[src/rtl/display_driver_scan_sequencer_pkg.sv]
// Shared definitions for the display driver scan sequencer.
//   scan_state_e : scan FSM states
//   width_of     : address/plane field width for a count (minimum 1 bit)
//   cnt_width    : width of the BCM display counter, sized for the longest plane
//   bcm_weight   : OE-on cycles for a bit plane (base_time << plane)
package display_driver_scan_sequencer_pkg;

    typedef enum logic [2:0] {
        ST_IDLE,
        ST_SHIFT,
        ST_FLUSH,
        ST_WAIT,
        ST_LATCH
    } scan_state_e;

    function automatic int width_of(input int n);
        return (n > 1) ? $clog2(n) : 1;
    endfunction

    function automatic int cnt_width(input int base_time, input int bitwidth);
        return $clog2(base_time << (bitwidth - 1)) + 1;
    endfunction

    function automatic int bcm_weight(input int base_time, input int plane);
        return base_time << plane;
    endfunction

endpackage

[src/rtl/display_driver_scan_sequencer_if.sv]
// Pixel-pipe and panel-side signals driven by the scan sequencer.
//   fb_addr     : framebuffer read address (row*columns + col)
//   go          : advance/accept pixel in the RGB pipe
//   select      : bit plane presented to the RGB pipe
//   shift       : panel shift strobe, aligned with RGB pipe output
//   lat         : panel latch pulse
//   oe_n        : panel output enable, active-low
//   row_addr    : panel row address
//   frame_start : pulse on the first go of row 0 plane 0
// master = sequencer side, slave = pipe/panel side.
interface display_driver_scan_sequencer_if #(
    parameter int COLUMNS  = 64,
    parameter int ROWS     = 16,
    parameter int BITWIDTH = 8
);
    import display_driver_scan_sequencer_pkg::*;

    localparam int COL_W  = width_of(COLUMNS);
    localparam int ROW_W  = width_of(ROWS);
    localparam int SEL_W  = width_of(BITWIDTH);
    localparam int ADDR_W = COL_W + ROW_W;

    logic [ADDR_W-1:0] fb_addr;
    logic              go;
    logic [SEL_W-1:0]  select;
    logic              shift;
    logic              lat;
    logic              oe_n;
    logic [ROW_W-1:0]  row_addr;
    logic              frame_start;

    modport master (
        output fb_addr, go, select, shift, lat, oe_n, row_addr, frame_start
    );

    modport slave (
        input fb_addr, go, select, shift, lat, oe_n, row_addr, frame_start
    );

endinterface

[src/rtl/display_driver_bcm_timer.sv]
// Loadable down-counter that times the BCM display window of one bit plane.
//   clk, rst   : clock, synchronous active-high reset
//   load_i     : load load_val_i this cycle (takes priority over counting)
//   load_val_i : number of OE-on cycles for the plane being latched
//   done_o     : counter is zero (no display window running)
//   oe_n_o     : panel output enable, low while the counter is nonzero
module display_driver_bcm_timer #(
    parameter int CNT_W = 5
) (
    input  logic             clk,
    input  logic             rst,
    input  logic             load_i,
    input  logic [CNT_W-1:0] load_val_i,
    output logic             done_o,
    output logic             oe_n_o
);

    logic [CNT_W-1:0] cnt_q, cnt_d;

    always_comb begin
        cnt_d = cnt_q;
        if (load_i) begin
            cnt_d = load_val_i;
        end else if (cnt_q != '0) begin
            cnt_d = cnt_q - 1'b1;
        end
    end

    always_ff @(posedge clk) begin
        if (rst) begin
            cnt_q <= '0;
        end else begin
            cnt_q <= cnt_d;
        end
    end

    assign done_o = (cnt_q == '0);
    assign oe_n_o = (cnt_q == '0);

endmodule

[src/rtl/display_driver_scan_sequencer.sv]
// Scan sequencer: walks rows, BCM bit planes and columns, issues framebuffer
// addresses and go/select into the RGB pipe, and generates shift/lat/oe_n for
// the panel.
//   clk, rst : clock, synchronous active-high reset
//   enable   : run scanning (sampled in IDLE and at each latch)
//   busy     : FSM not idle or a display window still running
//   bus      : pipe/panel signals (master side)
module display_driver_scan_sequencer
    import display_driver_scan_sequencer_pkg::*;
#(
    parameter int COLUMNS     = 64,
    parameter int ROWS        = 16,
    parameter int BITWIDTH    = 8,
    parameter int PIPE_LENGTH = 2,
    parameter int BASE_TIME   = 32
) (
    input  logic clk,
    input  logic rst,
    input  logic enable,
    output logic busy,
    display_driver_scan_sequencer_if.master bus
);

    localparam int COL_W  = width_of(COLUMNS);
    localparam int ROW_W  = width_of(ROWS);
    localparam int SEL_W  = width_of(BITWIDTH);
    localparam int ADDR_W = COL_W + ROW_W;
    localparam int CNT_W  = cnt_width(BASE_TIME, BITWIDTH);
    localparam int FL_W   = width_of(PIPE_LENGTH);

    localparam logic [COL_W-1:0] COL_LAST   = COL_W'(COLUMNS - 1);
    localparam logic [ROW_W-1:0] ROW_LAST   = ROW_W'(ROWS - 1);
    localparam logic [SEL_W-1:0] PLANE_LAST = SEL_W'(BITWIDTH - 1);
    localparam logic [FL_W-1:0]  FL_LAST    = FL_W'(PIPE_LENGTH - 1);

    scan_state_e       state_q, state_d;
    logic [COL_W-1:0]  col_q, col_d;
    logic [ROW_W-1:0]  row_q, row_d;
    logic [SEL_W-1:0]  plane_q, plane_d;
    logic [FL_W-1:0]   flush_q, flush_d;
    logic [ADDR_W-1:0] addr_hold_q;
    logic [SEL_W-1:0]  sel_hold_q;
    logic [ROW_W-1:0]  row_addr_q;
    logic [PIPE_LENGTH-1:0] go_dly_q;

    logic             go;
    logic             lat;
    logic             load;
    logic [CNT_W-1:0] load_val;
    logic             timer_done;
    logic             oe_n;

    always_comb begin
        state_d  = state_q;
        col_d    = col_q;
        row_d    = row_q;
        plane_d  = plane_q;
        flush_d  = flush_q;
        go       = 1'b0;
        lat      = 1'b0;
        load     = 1'b0;
        load_val = CNT_W'(bcm_weight(BASE_TIME, int'(plane_q)));
        case (state_q)
            ST_IDLE: begin
                if (enable) begin
                    state_d = ST_SHIFT;
                    col_d   = '0;
                    row_d   = '0;
                    plane_d = '0;
                end
            end
            ST_SHIFT: begin
                go = 1'b1;
                if (col_q == COL_LAST) begin
                    col_d   = '0;
                    flush_d = '0;
                    state_d = ST_FLUSH;
                end else begin
                    col_d = col_q + 1'b1;
                end
            end
            ST_FLUSH: begin
                flush_d = flush_q + 1'b1;
                // An idle display counter lets the latch follow the flush
                // directly instead of spending a cycle in WAIT.
                if (flush_q == FL_LAST) begin
                    state_d = timer_done ? ST_LATCH : ST_WAIT;
                end
            end
            ST_WAIT: begin
                if (timer_done) begin
                    state_d = ST_LATCH;
                end
            end
            ST_LATCH: begin
                lat  = 1'b1;
                load = 1'b1;
                if (plane_q == PLANE_LAST) begin
                    plane_d = '0;
                    row_d   = (row_q == ROW_LAST) ? '0 : row_q + 1'b1;
                end else begin
                    plane_d = plane_q + 1'b1;
                end
                state_d = enable ? ST_SHIFT : ST_IDLE;
            end
            default: state_d = ST_IDLE;
        endcase
    end

    always_ff @(posedge clk) begin
        if (rst) begin
            state_q     <= ST_IDLE;
            col_q       <= '0;
            row_q       <= '0;
            plane_q     <= '0;
            flush_q     <= '0;
            addr_hold_q <= '0;
            sel_hold_q  <= '0;
            row_addr_q  <= '0;
            go_dly_q    <= '0;
        end else begin
            state_q <= state_d;
            col_q   <= col_d;
            row_q   <= row_d;
            plane_q <= plane_d;
            flush_q <= flush_d;
            if (go) begin
                addr_hold_q <= {row_q, col_q};
                sel_hold_q  <= plane_q;
            end
            if (lat) begin
                row_addr_q <= row_q;
            end
            // go delayed by the pipe latency becomes the panel shift strobe
            go_dly_q[0] <= go;
            for (int i = 1; i < PIPE_LENGTH; i++) begin
                go_dly_q[i] <= go_dly_q[i-1];
            end
        end
    end

    display_driver_bcm_timer #(
        .CNT_W (CNT_W)
    ) u_bcm_timer (
        .clk        (clk),
        .rst        (rst),
        .load_i     (load),
        .load_val_i (load_val),
        .done_o     (timer_done),
        .oe_n_o     (oe_n)
    );

    // Address/select follow the scan while go is high and hold otherwise.
    assign bus.fb_addr     = go ? {row_q, col_q} : addr_hold_q;
    assign bus.select      = go ? plane_q : sel_hold_q;
    assign bus.go          = go;
    assign bus.shift       = go_dly_q[PIPE_LENGTH-1];
    assign bus.lat         = lat;
    assign bus.oe_n        = oe_n;
    assign bus.row_addr    = row_addr_q;
    assign bus.frame_start = go && (col_q == '0) && (row_q == '0) && (plane_q == '0);
    assign busy            = (state_q != ST_IDLE) || !timer_done;

endmodule

[src/flat_wrapper.sv]
// flat-port wrapper written by rule: the top's interface ports become plain ports
module display_driver_scan_sequencer_flat import display_driver_scan_sequencer_pkg::*;
#(
    parameter int COLUMNS     = 64,
    parameter int ROWS        = 16,
    parameter int BITWIDTH    = 8,
    parameter int PIPE_LENGTH = 2,
    parameter int BASE_TIME   = 32
)
  (clk, rst, enable, busy, bus_fb_addr, bus_go, bus_select, bus_shift, bus_lat, bus_oe_n, bus_row_addr, bus_frame_start);
  display_driver_scan_sequencer_if #(.COLUMNS(COLUMNS), .ROWS(ROWS), .BITWIDTH(BITWIDTH)) bus_i ();
  input  logic clk;
  input  logic rst;
  input  logic enable;
  output logic busy;
  output wire logic [$bits(bus_i.fb_addr)-1:0] bus_fb_addr;
  output wire logic [$bits(bus_i.go)-1:0] bus_go;
  output wire logic [$bits(bus_i.select)-1:0] bus_select;
  output wire logic [$bits(bus_i.shift)-1:0] bus_shift;
  output wire logic [$bits(bus_i.lat)-1:0] bus_lat;
  output wire logic [$bits(bus_i.oe_n)-1:0] bus_oe_n;
  output wire logic [$bits(bus_i.row_addr)-1:0] bus_row_addr;
  output wire logic [$bits(bus_i.frame_start)-1:0] bus_frame_start;
  assign bus_fb_addr = bus_i.fb_addr;
  assign bus_go = bus_i.go;
  assign bus_select = bus_i.select;
  assign bus_shift = bus_i.shift;
  assign bus_lat = bus_i.lat;
  assign bus_oe_n = bus_i.oe_n;
  assign bus_row_addr = bus_i.row_addr;
  assign bus_frame_start = bus_i.frame_start;
  display_driver_scan_sequencer #(.COLUMNS(COLUMNS), .ROWS(ROWS), .BITWIDTH(BITWIDTH), .PIPE_LENGTH(PIPE_LENGTH), .BASE_TIME(BASE_TIME)) u_core (.clk(clk), .rst(rst), .enable(enable), .busy(busy), .bus(bus_i));
endmodule
[config.mk]
export PLATFORM = asap7
export DESIGN_NAME = display_driver_scan_sequencer_flat
export DESIGN_NICKNAME = d
export VERILOG_FILES = /design/src/rtl/display_driver_scan_sequencer_pkg.sv /design/src/rtl/display_driver_scan_sequencer_if.sv /design/src/rtl/display_driver_bcm_timer.sv /design/src/rtl/display_driver_scan_sequencer.sv /design/src/flat_wrapper.sv
export SDC_FILE = /design/constraint.sdc
export NUM_CORES = 1
export LEC_CHECK = 0
export BUFFER_PORTS_ARGS = -buffer_cell BUFx4_ASAP7_75t_R
export CAP_MARGIN = 30
export CORE_UTILIZATION = 65
export CORNER = WC
export CTS_BUF_LIST = BUFx4_ASAP7_75t_R BUFx8_ASAP7_75t_R
export DETAILED_ROUTE_END_ITERATION = 10
export PLACE_DENSITY = 0.95
export SKIP_CTS_REPAIR_TIMING = 1
export SLEW_MARGIN = 0
export SYNTH_ARGS = -nofsm -noshare
export SYNTH_HDL_FRONTEND = slang
export SYNTH_HIERARCHICAL = 1
export SYNTH_MINIMUM_KEEP_SIZE = 0
export SYNTH_SLANG_ARGS = --single-unit
[constraint.sdc]
# times in ps, capacitances in fF
create_clock -name clk -period 1502 [get_ports clk]
set_input_delay 150.2 -clock clk [delete_from_list [all_inputs] [get_ports clk]]
set_output_delay 150.2 -clock clk [all_outputs]
set_load 2 [all_outputs]
Yosys cells after proc, flatten, opt, wreduce, memory -nomap -nowiden
Cells that the tools add are included.
{"block": "totals", "regBits": 49, "in_bits": 3, "out_inout_bits": 23, "word_cells": 74}
{"block": "classes", "addsub": 5, "eq_ne": 12, "n_shift": 1, "mux": 25, "n_reduce_logical": 21}
{"op": "13-bit 2-to-1 mux", "count": 2}
{"op": "3-bit 2-to-1 mux", "count": 8}
{"op": "3-bit case mux with 5 select lines", "count": 1}
{"op": "13-bit logical NOT", "count": 1}
{"op": "13-bit nonzero test", "count": 1}
{"op": "6-bit by 3-bit << shifter with 13-bit output, first input constant", "count": 1}
{"op": "13-bit by 1-bit subtractor with 13-bit output, second input constant", "count": 1}
{"op": "4-bit 2-to-1 mux", "count": 3}
{"op": "6-bit 2-to-1 mux", "count": 2}
{"op": "6-bit case mux with 2 select lines", "count": 1}
{"op": "10-bit 2-to-1 mux", "count": 1}
{"op": "2-bit by 1-bit inequality test with 1-bit output, second input constant", "count": 4}
{"op": "4-bit case mux with 2 select lines", "count": 1}
{"op": "2-bit nonzero test", "count": 4}
{"op": "6-bit by 1-bit adder with 6-bit output, second input constant", "count": 1}
{"op": "3-bit by 2-bit == test with 1-bit output, second input constant", "count": 2}
{"op": "3-bit == test, second input constant", "count": 2}
{"op": "6-bit == test, second input constant", "count": 1}
{"op": "3-bit logical NOT", "count": 2}
{"op": "6-bit logical NOT", "count": 1}
{"op": "3-bit case mux with 2 select lines", "count": 1}
{"op": "2-bit AND reduction", "count": 3}
{"op": "4-bit by 1-bit adder with 4-bit output, second input constant", "count": 1}
{"op": "4-bit == test, second input constant", "count": 1}
{"op": "other kinds (13)", "count": 18}

Longest topological paths before layout
Gate-level depths: netlist of run 1.
{"block": "logic_depth", "word_depth": 5, "mapped_depth": 10, "depth_no_buf": 7}

Cells and area by module
The synthesis of run 1 kept the hierarchy.
{"mod": "display_driver_scan_sequencer", "instances": 1, "cells_per_inst": 230, "area_per_inst_um2": 29.845, "seq_area_each_um2": 10.498}
{"mod": "display_driver_bcm_timer", "instances": 1, "cells_per_inst": 88, "area_per_inst_um2": 12.349, "seq_area_each_um2": 3.791}

Worst setup path after synthesis of run 1
No wires, ideal clock.
{"block": "synth_timing", "path_kind": "flip-flop to output port", "from": "register u_core.u_bcm_timer.cnt_q[0]", "to": "output busy", "arrival_ps": 367.1, "slack_ps": 984.7, "stages_incl_launch_ff": 6, "path_buffers": 0, "cell_sequence": "DFFHQNx1 > AND5x2 > AND2x2 > AND5x1 > AND4x1 > INVx1"}
{"block": "synth_via", "elab_chain_len": 3}
{"item": "from (decl)", "line": "display_driver_bcm_timer.sv:18", "text": "logic [CNT_W-1:0] cnt_q, cnt_d;"}
{"item": "from (signal assigned)", "line": "display_driver_bcm_timer.sv:33", "text": "cnt_q <= cnt_d;"}
{"item": "13-bit logical NOT", "line": "display_driver_bcm_timer.sv:37", "text": "assign done_o = (cnt_q == '0);"}
{"item": "net u_core.timer_done", "line": "display_driver_scan_sequencer.sv:50", "text": "logic timer_done;"}
{"item": "1-bit logical NOT", "line": "display_driver_scan_sequencer.sv:162", "text": "assign busy = (state_q != ST_IDLE) || !timer_done;"}
{"item": "1-bit logical OR", "line": "display_driver_scan_sequencer.sv:162"}
{"item": "to (decl)", "line": "flat_wrapper.sv:15", "text": "output logic busy;"}
The timed path passes the listed nets, and every way through them passes these cells.

Worst setup path in the final report of run 1
{"block": "layout_timing", "from": "register u_core.state_q[2]", "to": "output bus_frame_start"}
{"block": "layout_via", "elab_chain_len": 5}
{"item": "from (decl)", "line": "display_driver_scan_sequencer.sv:36", "text": "scan_state_e state_q, state_d;"}
{"item": "from (signal assigned)", "line": "display_driver_scan_sequencer.sv:122", "text": "state_q <= state_d;"}
{"item": "3-bit by 1-bit == test with 1-bit output", "line": "display_driver_scan_sequencer.sv:63", "text": "case (state_q)"}
{"item": "1-bit 2-to-1 mux", "line": "display_driver_scan_sequencer.sv:63"}
{"item": "1-bit logical AND (3 in series)", "line": "display_driver_scan_sequencer.sv:161", "text": "assign bus.frame_start = go && (col_q == '0) && (row_q == '0) && (plane_q == '0);"}
{"item": "to (decl)", "line": "flat_wrapper.sv:23", "text": "output wire logic [$bits(bus_i.frame_start)-1:0] bus_frame_start;"}
Every way passes these cells.

==> results of run 1 <==
critical path, delay by kind of cell (launching register included):
kind | cells | cell delay [ps]
simple gates | 4 | 262
flops | 1 | 155
buf+inv | 2 | 130
path summary, 6_finish.rpt:
kind	startpoint	end	slack (ps)	cells after the start
worst min-delay path	u_core/go_dly_q[0]	u_core/go_dly_q[1]	72	1
worst max-delay path	u_core/state_q[2]	bus_frame_start	717	6
worst min register to register	u_core/go_dly_q[0]	u_core/go_dly_q[1]	72	1
worst max register to register	u_core/state_q[0]	u_core/u_bcm_timer/cnt_q[11]	914	7
placed cells by master, fill, tap and decap left out, types with 5 or more instances in the layout:
master and n:
AND2x2 20, BUFx4 32, DFFHQNx1 49, NAND2x1 10, AND4x1 6, NOR2x1 9
OR3x1 22, XNOR2x2 5, OA211x2 14, AND3x1 15, OA21x2 9, AOI21x1 25
TIELOx1 5, AND5x1 6, AOI211x1 15, INVx1 30, AO32x1 5
per-stage QoR:
stage	worst slack, ps	instance area (um2)	instances
6_report	717	43.7	372
5_1_grt	698	43.7	372
4_1_cts	721	43.7	372
3_5_place_dp	817	42.9	364
3_3_place_gp	825	42.9	364
2_1_floorplan	985	42.4	322
cell type report:
class                           count  area (um2)
Fill cell                         325        18.9
Clock buffer                        7       0.714
Multi-Input combinational cell    195        22.7
Tie cell                            5       0.219
Timing Repair Buffer               25        2.55
Clock inverter                      1      0.0875
Inverter                           32        1.44
Tap cell                           58        1.69
Sequential cell                    49        14.3
state kept, by name (all words and copies together) (netlist names):
register and cells:
u_core/row_q 4, u_core/bus.row_addr 4, u_core/col_q 6, u_core/sel_hold_q 3, u_core/u_bcm_timer/cnt_q 13, u_core/plane_q 3, u_core/go_dly_q 2, u_core/flush_q 1
u_core/state_q 3, u_core/addr_hold_q 10
power by group through the flow:
stage / Combinational (uW) / Clock, uW / Sequential, uW
after floorplan: 38.1 / 0 / 40.4
after global placement: 38.0 / 0 / 41.4
after detailed placement: 38.5 / 0 / 41.5
after CTS: 38.7 / 16.4 / 40.2
after global routing: 40.3 / 17.2 / 40.5
final: 38.6 / 16.4 / 40.2
logic make-up (layout without fill, tap and decap cells):
family | Yosys count | after routing
other | 1 | 5
xor gates and xnor gates | 9 | 9
DFF | 49 | 49
and+or+nand+nor | 107 | 107
AOI/OAI and AO/OA | 79 | 79
buffers and inverters | 73 | 65
per-layer routing:
metal | routed length, um | GRT usage | part of all wire
M4 | 55 | 0.0243 | 0.082
M5 | 17 | 0.0241 | 0.025
M3 | 335 | 0.176 | 0.50
M7 | 0 | 0 | 0
M2 | 264 | 0.194 | 0.39
M6 | 0 | 0 | 0
==> results.toml, run 1 <==
[finish]
area_growth_pct = 3.52
diodes = 0
drive_gt1_frac = 0.334
post-route-util = 0.698
final_nets = 316

[power_and_ir_drop]
clkPwrFrac = 0.172
switchingPower_uw = 29.6
p_leak_uw = 0.524
comb_power_share = 0.405
ir_worst_vdd_mv = 0.592
power-per-cell-area_nw_per_um2 = 2180
pwr-share-seq = 0.422
p_sw_frac = 0.310
power.internal_uw = 65.2
power.total_uw = 95.2

[yosys]
synth.avg_cell_area_um2 = 0.133
synth_comb_area_leader = "simple AND/OR/NAND/NOR gates"
synth.area.top_cells = "DFFHQNx1 (34%), AOI21x1 (6.9%), AOI211x1 (6.2%)"
yosysUniqueCellTypes = 39
synth_top_area_cell = "DFFHQNx1"
synth_xor_xnor_area_share = 0.0342
synth_top_area_frac = 0.339
synth_compound_area_frac = 0.247
synthAdderAreaFrac = 0
yosysSeqAreaShare = 0.339
synth_seq_cells = 49
yosys_warnings = 34
syn_inst = 318
synthSimpleGateAreaFrac = 0.256
syn-cell-area_um2 = 42.2
ys_async_sr_fraction = 0
synthTopCellsByCount = "DFFHQNx1 (49), INVx1 (30), AOI21x1 (25)"
synthFlopType = "DFFHQNx1"
synth_most_common_cell = "DFFHQNx1"

[worst_setup_path]
cp_slowest_cell = "DFFHQNx1"
worstPathRequired_ps = 1352
path_cells = "NAND2x2 -> OR2x2 -> INVx3 -> AND5x1 -> AND5x1 -> BUFx4"
cp-start-kind = "register"
cp_max_fo = 29
path_common_cell = "AND5x1"
slowest_delay_ps = 155
cp-end-kind = "output pin"
worstPathArrival_ps = 635
crit_type = "register to output pin"

[clock_network]
clk_path_buf_depth = 2
cts_tree = "done"
clkSinkCount = 49
cts_inserted_buffers = 5
cts_root_buf = "BUFx4"
clk_pin_slew_ps = 41
cts_max_level = 2
clk_latency_ps = 83

[sta]
maxSlewViolCount = 0
whs_ps = 72.4
worst_pin_slew_ps = 193
slew_headroom = 0.397
setup-violations-final = 0
fin_crit_sh = 0.523
max_freq_mhz = 1270
finalHoldViolCount = 0
tns_ps = 0
rsz0062_at_grt = "no"
period_needed_ps = 785
clock_skew_ps = 6.10

[detailed_routing]
wire_per_inst_um = 1.81
post_drt_via_cell_ratio = 7.39
drt_iter0_markers = 64
drc = 0
vias = 2750
antenna_left = 0
drt-total-wl_um = 672
dr.pass1.iters = 4

[min_path]
hold_path.class = "register to register"

[job]
maxCapViolCount = 0

[floorplan]
die_width_um = 10.1
io_pins = 26
fp.coreArea_um2 = 62.6
row_count = 29
die_area_um2 = 101
die_y_um = 10.1
initial_core_util = 0.674

[placement]
io_buffers = 25
place_hpwl_um = 483
gp_congestion = 0.528

[global_routing]
grtUsageTotal = 0.0863
grt-ovfl-total = 0
grt_max_degree = 33
grt_pass1_vias = 2461
grt_pass1_wl_um = 1130

[outcome]
outcome = "complete, no violations"
Note: power is estimated with default switching activity, not from simulation.
==> run 2: changes to the inputs <==
--- a/config.mk
+++ b/config.mk
@@ -7,11 +7,11 @@
 export LEC_CHECK = 0
 export BUFFER_PORTS_ARGS = -buffer_cell BUFx4_ASAP7_75t_R
 export CAP_MARGIN = 30
-export CORE_UTILIZATION = 65
+export CORE_UTILIZATION = 56
 export CORNER = WC
 export CTS_BUF_LIST = BUFx4_ASAP7_75t_R BUFx8_ASAP7_75t_R
 export DETAILED_ROUTE_END_ITERATION = 10
-export PLACE_DENSITY = 0.95
+export PLACE_DENSITY = 0.91
 export SKIP_CTS_REPAIR_TIMING = 1
 export SLEW_MARGIN = 0
 export SYNTH_ARGS = -nofsm -noshare
==> constraint.sdc (replaced) <==
# times in ps, capacitances in fF
create_clock -name clk -period 650 [get_ports clk]
set_input_delay 65 -clock clk [delete_from_list [all_inputs] [get_ports clk]]
set_output_delay 65 -clock clk [all_outputs]
set_load 2 [all_outputs]
==> run 2 against run 1 <==
  * Utilization decreased by 8.8 points
  * Critical endpoint unchanged
  * Critical path depth unchanged
  * Hold slack got worse by 18 ps
  * Clock skew increased by 0.48 ps
  * Non-clock buffer count increased by 5
==> results.toml, run 2 (synthesis results as in run 1) <==
[finish]
area_growth_pct = 4.59
final_cell_mix = "DFFHQNx1 (49), BUFx4 (30), INVx1 (30)"
multiInputGateArea_um2 = 22.7
largest_reg_flops = 13
regArea_um2 = 14.3
final_nets = 321
fillers = 355
diodes = 0
layout_commonest_cell = "DFFHQNx1"
biggestRegsByFlops = "u_core/u_bcm_timer/cnt_q: 13 flops, u_core/addr_hold_q: 10 flops, u_core/col_q: 6 flops"
top_register = "u_core/u_bcm_timer/cnt_q"
drive_gt1_frac = 0.345

[placement]
io_buffers = 25
place_hpwl_um = 490
pre_cts_slack_ps = 137
gp_congestion = 0.530

[sta]
clock_skew_ps = 6.58
slew_headroom = 0.478
finalHoldViolCount = 0
tns_ps = 0
worst_pin_slew_ps = 167
maxSlewViolCount = 0
fin_crit_sh = 0.945
setup-violations-final = 0
fin_ws_ps = 36.0
rsz0062_at_grt = "no"
max_freq_mhz = 1630
period_needed_ps = 614

[worst_setup_path]
cp-start-kind = "register"
path_cells = "NAND2x2 -> OR2x2 -> INVx3 -> AND5x1 -> AND5x1 -> BUFx4"
worstPathArrival_ps = 549
cp-end-kind = "output pin"
slowest_delay_ps = 153
r2r_cells = 7
crit_family = "simple AND/OR/NAND/NOR gates"
worstPathRequired_ps = 585
cp_max_fo = 20
cp_slowest_cell = "DFFHQNx1"
path_depth = 6
path_common_cell = "AND5x1"
path_buf_inv = 2
crit_type = "register to output pin"

[floorplan]
die_width_um = 10.7
initial_core_util = 0.583
die_area_um2 = 114
io_pins = 26
die_y_um = 10.7
fp.coreArea_um2 = 72.3
row_count = 31

[min_path]
hold_path.class = "input pin to register"
worstHoldPathCells = 2

[power_and_ir_drop]
p_sw_frac = 0.323
clkPwrFrac = 0.167
ir_worst_vdd_mv = 1.36
comb_power_share = 0.409
switchingPower_uw = 70.7
power.internal_uw = 148
power-per-cell-area_nw_per_um2 = 4960
p_leak_uw = 0.531
pwr-share-seq = 0.424

[detailed_routing]
drc = 0
vias = 2749
post_drt_via_cell_ratio = 7.22
drt-total-wl_um = 682
drt_iter0_markers = 88
antenna_left = 0
wire_per_inst_um = 1.79
dr.pass1.iters = 4

[clock_network]
clk_path_buf_depth = 2
clk_pin_slew_ps = 45
cts_inserted_buffers = 5
cts_root_buf = "BUFx4"
cts_max_level = 2
cts_tree = "done"
clk_latency_ps = 85
clkSinkCount = 49

[global_routing]
grt_pass1_wl_um = 1140
grt_pass1_vias = 2488
grt-ovfl-total = 0
grt_max_degree = 33
grtUsageTotal = 0.0763

[outcome]
outcome = "complete, no violations"

[job]
maxCapViolCount = 0
[run 2: power by group through the flow]
stage          sequential [uW]  combinational [uW]  clock [uW]
2_1_floorplan             93.3                87.4           0
3_3_place_gp              95.3                87.7           0
3_5_place_dp              95.7                89.1           0
4_1_cts                   92.6                89.5        37.1
5_1_grt                   93.4                93.6        39.0
6_report                  92.8                89.7        36.6
[run 2: area by class of cell]
cell class,count,share of cell area
Multi-Input combinational cell,195,0.514
Sequential cell,49,0.324
Timing Repair Buffer,30,0.0661
Tap cell,62,0.0410
Inverter,32,0.0327
Clock buffer,5,0.0116
Clock inverter,3,0.00595
Tie cell,5,0.00496
[run 2: per-layer routing]
| metal | routed length, um | GRT usage | up-vias |
|---|---|---|---|
| M7 | 0 | 0 | - |
| M6 | 0 | 0 | 0 |
| M5 | 14 | 0.0210 | 0 |
| M4 | 60 | 0.0177 | 18 |
| M3 | 344 | 0.154 | 176 |
| M2 | 262 | 0.177 | 1467 |
| M1 | - | - | 1088 |
[run 2: final timing paths]
path                                               to                        start  slack, ps
worst min register to register     u_core/go_dly_q[1]           u_core/go_dly_q[0]         71
worst max-delay path                  bus_frame_start            u_core/state_q[1]         36
worst min-delay path            u_core/addr_hold_q[5]                          rst         54
worst max register to register      u_core/state_q[2]  u_core/u_bcm_timer/cnt_q[0]        139
[run 2: per-stage QoR]
stage	util	instances	total power, uW	hold slack [ps]	cell area [um2]
floorplan	-	322	181	71.7	42.4
detailed placement	0.600	373	185	72.5	43.4
finish	0.610	381	219	54.1	44.1
CTS	0.610	381	219	52.2	44.1
global route	0.610	381	226	55.1	44.1
global placement	0.600	373	183	71.8	43.4
==> run 3: changes to the inputs <==
--- a/config.mk
+++ b/config.mk
@@ -7,11 +7,11 @@
 export LEC_CHECK = 0
 export BUFFER_PORTS_ARGS = -buffer_cell BUFx4_ASAP7_75t_R
 export CAP_MARGIN = 30
-export CORE_UTILIZATION = 56
+export CORE_UTILIZATION = 62
 export CORNER = WC
 export CTS_BUF_LIST = BUFx4_ASAP7_75t_R BUFx8_ASAP7_75t_R
 export DETAILED_ROUTE_END_ITERATION = 10
-export PLACE_DENSITY = 0.91
+export PLACE_DENSITY = 0.95
 export SKIP_CTS_REPAIR_TIMING = 1
 export SLEW_MARGIN = 0
 export SYNTH_ARGS = -nofsm -noshare
==> constraint.sdc (replaced) <==
# times in ps, capacitances in fF
create_clock -name clk -period 595 [get_ports clk]
set_input_delay 59.5 -clock clk [delete_from_list [all_inputs] [get_ports clk]]
set_output_delay 59.5 -clock clk [all_outputs]
set_load 2 [all_outputs]
==> run 3 against run 2 <==
  * Non-clock buffer count did not move
  * Combinational power rose by 9.3%
  * Count of clock-buffer cells in the layout did not move
  * Total power rose by 7.4%
  * Global-route usage rose by 1.0 points
  * Clock skew rose by 0.12 ps
  * Final cell count fell by 0.79%
  * Sequential cell count did not move
  * Die area fell by 7.9%
  * Critical path type unchanged
==> results.toml, run 3 (synthesis results as in run 1) <==
[floorplan]
die_width_um = 10.2
die_area_um2 = 105
die_y_um = 10.2
initial_core_util = 0.635
row_count = 30
io_pins = 26
fp.coreArea_um2 = 66.5

[finish]
fin_cells = 378
diodes = 0
drive_gt1_frac = 0.346
fillers = 303
area_growth_pct = 4.28
largest_reg_flops = 13
final_nets = 321
top_register = "u_core/u_bcm_timer/cnt_q"
multiInputGateArea_um2 = 22.7
post-route-util = 0.662
biggestRegsByFlops = "u_core/u_bcm_timer/cnt_q: 13 flops, u_core/addr_hold_q: 10 flops, u_core/col_q: 6 flops"
layout_commonest_cell = "DFFHQNx1"
final_cell_mix = "DFFHQNx1 (48), BUFx4 (30), INVx1 (30)"
regArea_um2 = 14.3

[clock_network]
cts_max_level = 2
clk_latency_ps = 83
cts_root_buf = "BUFx4"
clk_path_buf_depth = 2
cts_tree = "done"
clkSinkCount = 49
cts_inserted_buffers = 5
clk_pin_slew_ps = 40

[worst_setup_path]
worstPathRequired_ps = 536
worstPathArrival_ps = 515
cp_max_fo = 7
cp-start-kind = "register"
crit_type = "register to output pin"
cp-end-kind = "output pin"

[detailed_routing]
antenna_left = 0
drc = 0
post_drt_via_cell_ratio = 7.16
wire_per_inst_um = 1.82
dr.pass1.iters = 3
vias = 2706
drt-total-wl_um = 687
drt_iter0_markers = 64

[sta]
fin_ws_ps = 20.2
maxSlewViolCount = 0
slew_headroom = 0.506
max_freq_mhz = 1740
tns_ps = 0
rsz0062_at_grt = "no"
setup-violations-final = 0
clock_skew_ps = 6.70
finalHoldViolCount = 0
worst_pin_slew_ps = 158
whs_ps = 50.0
period_needed_ps = 575
fin_crit_sh = 0.966

[placement]
pre_cts_slack_ps = 91.3
gp_congestion = 0.552
dp_cells = 371
place_hpwl_um = 499
io_buffers = 25

[min_path]
hold_path.class = "input pin to register"

[outcome]
outcome = "complete, no violations"

[global_routing]
grt-ovfl-total = 0
grt_pass1_wl_um = 1160
grt_pass1_vias = 2538
grtUsageTotal = 0.0863
grt_max_degree = 33

[job]
maxCapViolCount = 0

[power_and_ir_drop]
power-per-cell-area_nw_per_um2 = 5350
ir_worst_vdd_mv = 1.37
p_leak_uw = 0.530
## run 3: layout make-up
type / count / area share
clock buffer: 5 / 0.0116
multi-input combinational: 195 / 0.516
tap: 60 / 0.0398
tie: 5 / 0.00497
inverter: 32 / 0.0328
timing repair buffer: 30 / 0.0673
clock inverter: 2 / 0.00298
sequential: 49 / 0.325
## run 3: metal layers
| layer | wire length, um | GRT usage | share of wire |
|---|---|---|---|
| M2 | 252 | 0.199 | 0.37 |
| M3 | 359 | 0.180 | 0.52 |
| M4 | 56 | 0.0195 | 0.082 |
| M5 | 19 | 0.0186 | 0.028 |
| M6 | 0 | 0 | 0 |
| M7 | 0 | 0 | 0 |
## run 3: report_power, final
group / leakage (uW) / switching (uW) / internal, uW / total (uW)
registers: 0.130 / 10.2 / 90.8 / 101
clock network: 0.0100 / 23.2 / 12.9 / 36.1
logic: 0.390 / 40.8 / 56.8 / 98.0
total: 0.530 / 74.2 / 160 / 235
## run 3: final timing paths
path                                                   from                  to  slack, ps  cells past startpoint
worst max-delay path            u_core/u_bcm_timer/cnt_q[0]                busy         20                      6
worst min-delay path                                    rst   u_core/plane_q[1]         50                      2
worst max register to register  u_core/u_bcm_timer/cnt_q[0]   u_core/state_q[2]         89                      7
worst min register to register           u_core/go_dly_q[0]  u_core/go_dly_q[1]         76                      1
## run 3: worst max-delay path, cell delays in order, from the launching register on
cell and delay [ps]:
DFFHQNx1 115, AND5x2 87, AND2x2 43, AND5x1 82, AND4x1 53, INVx1 13
BUFx4 41
## run 3: per-stage QoR
stage	instance area [um2]	power, uW
after floorplan	42.4	197
after global placement	43.3	200
after detailed placement	43.3	202
after CTS	44.0	235
after global routing	44.0	242
final	44.0	235
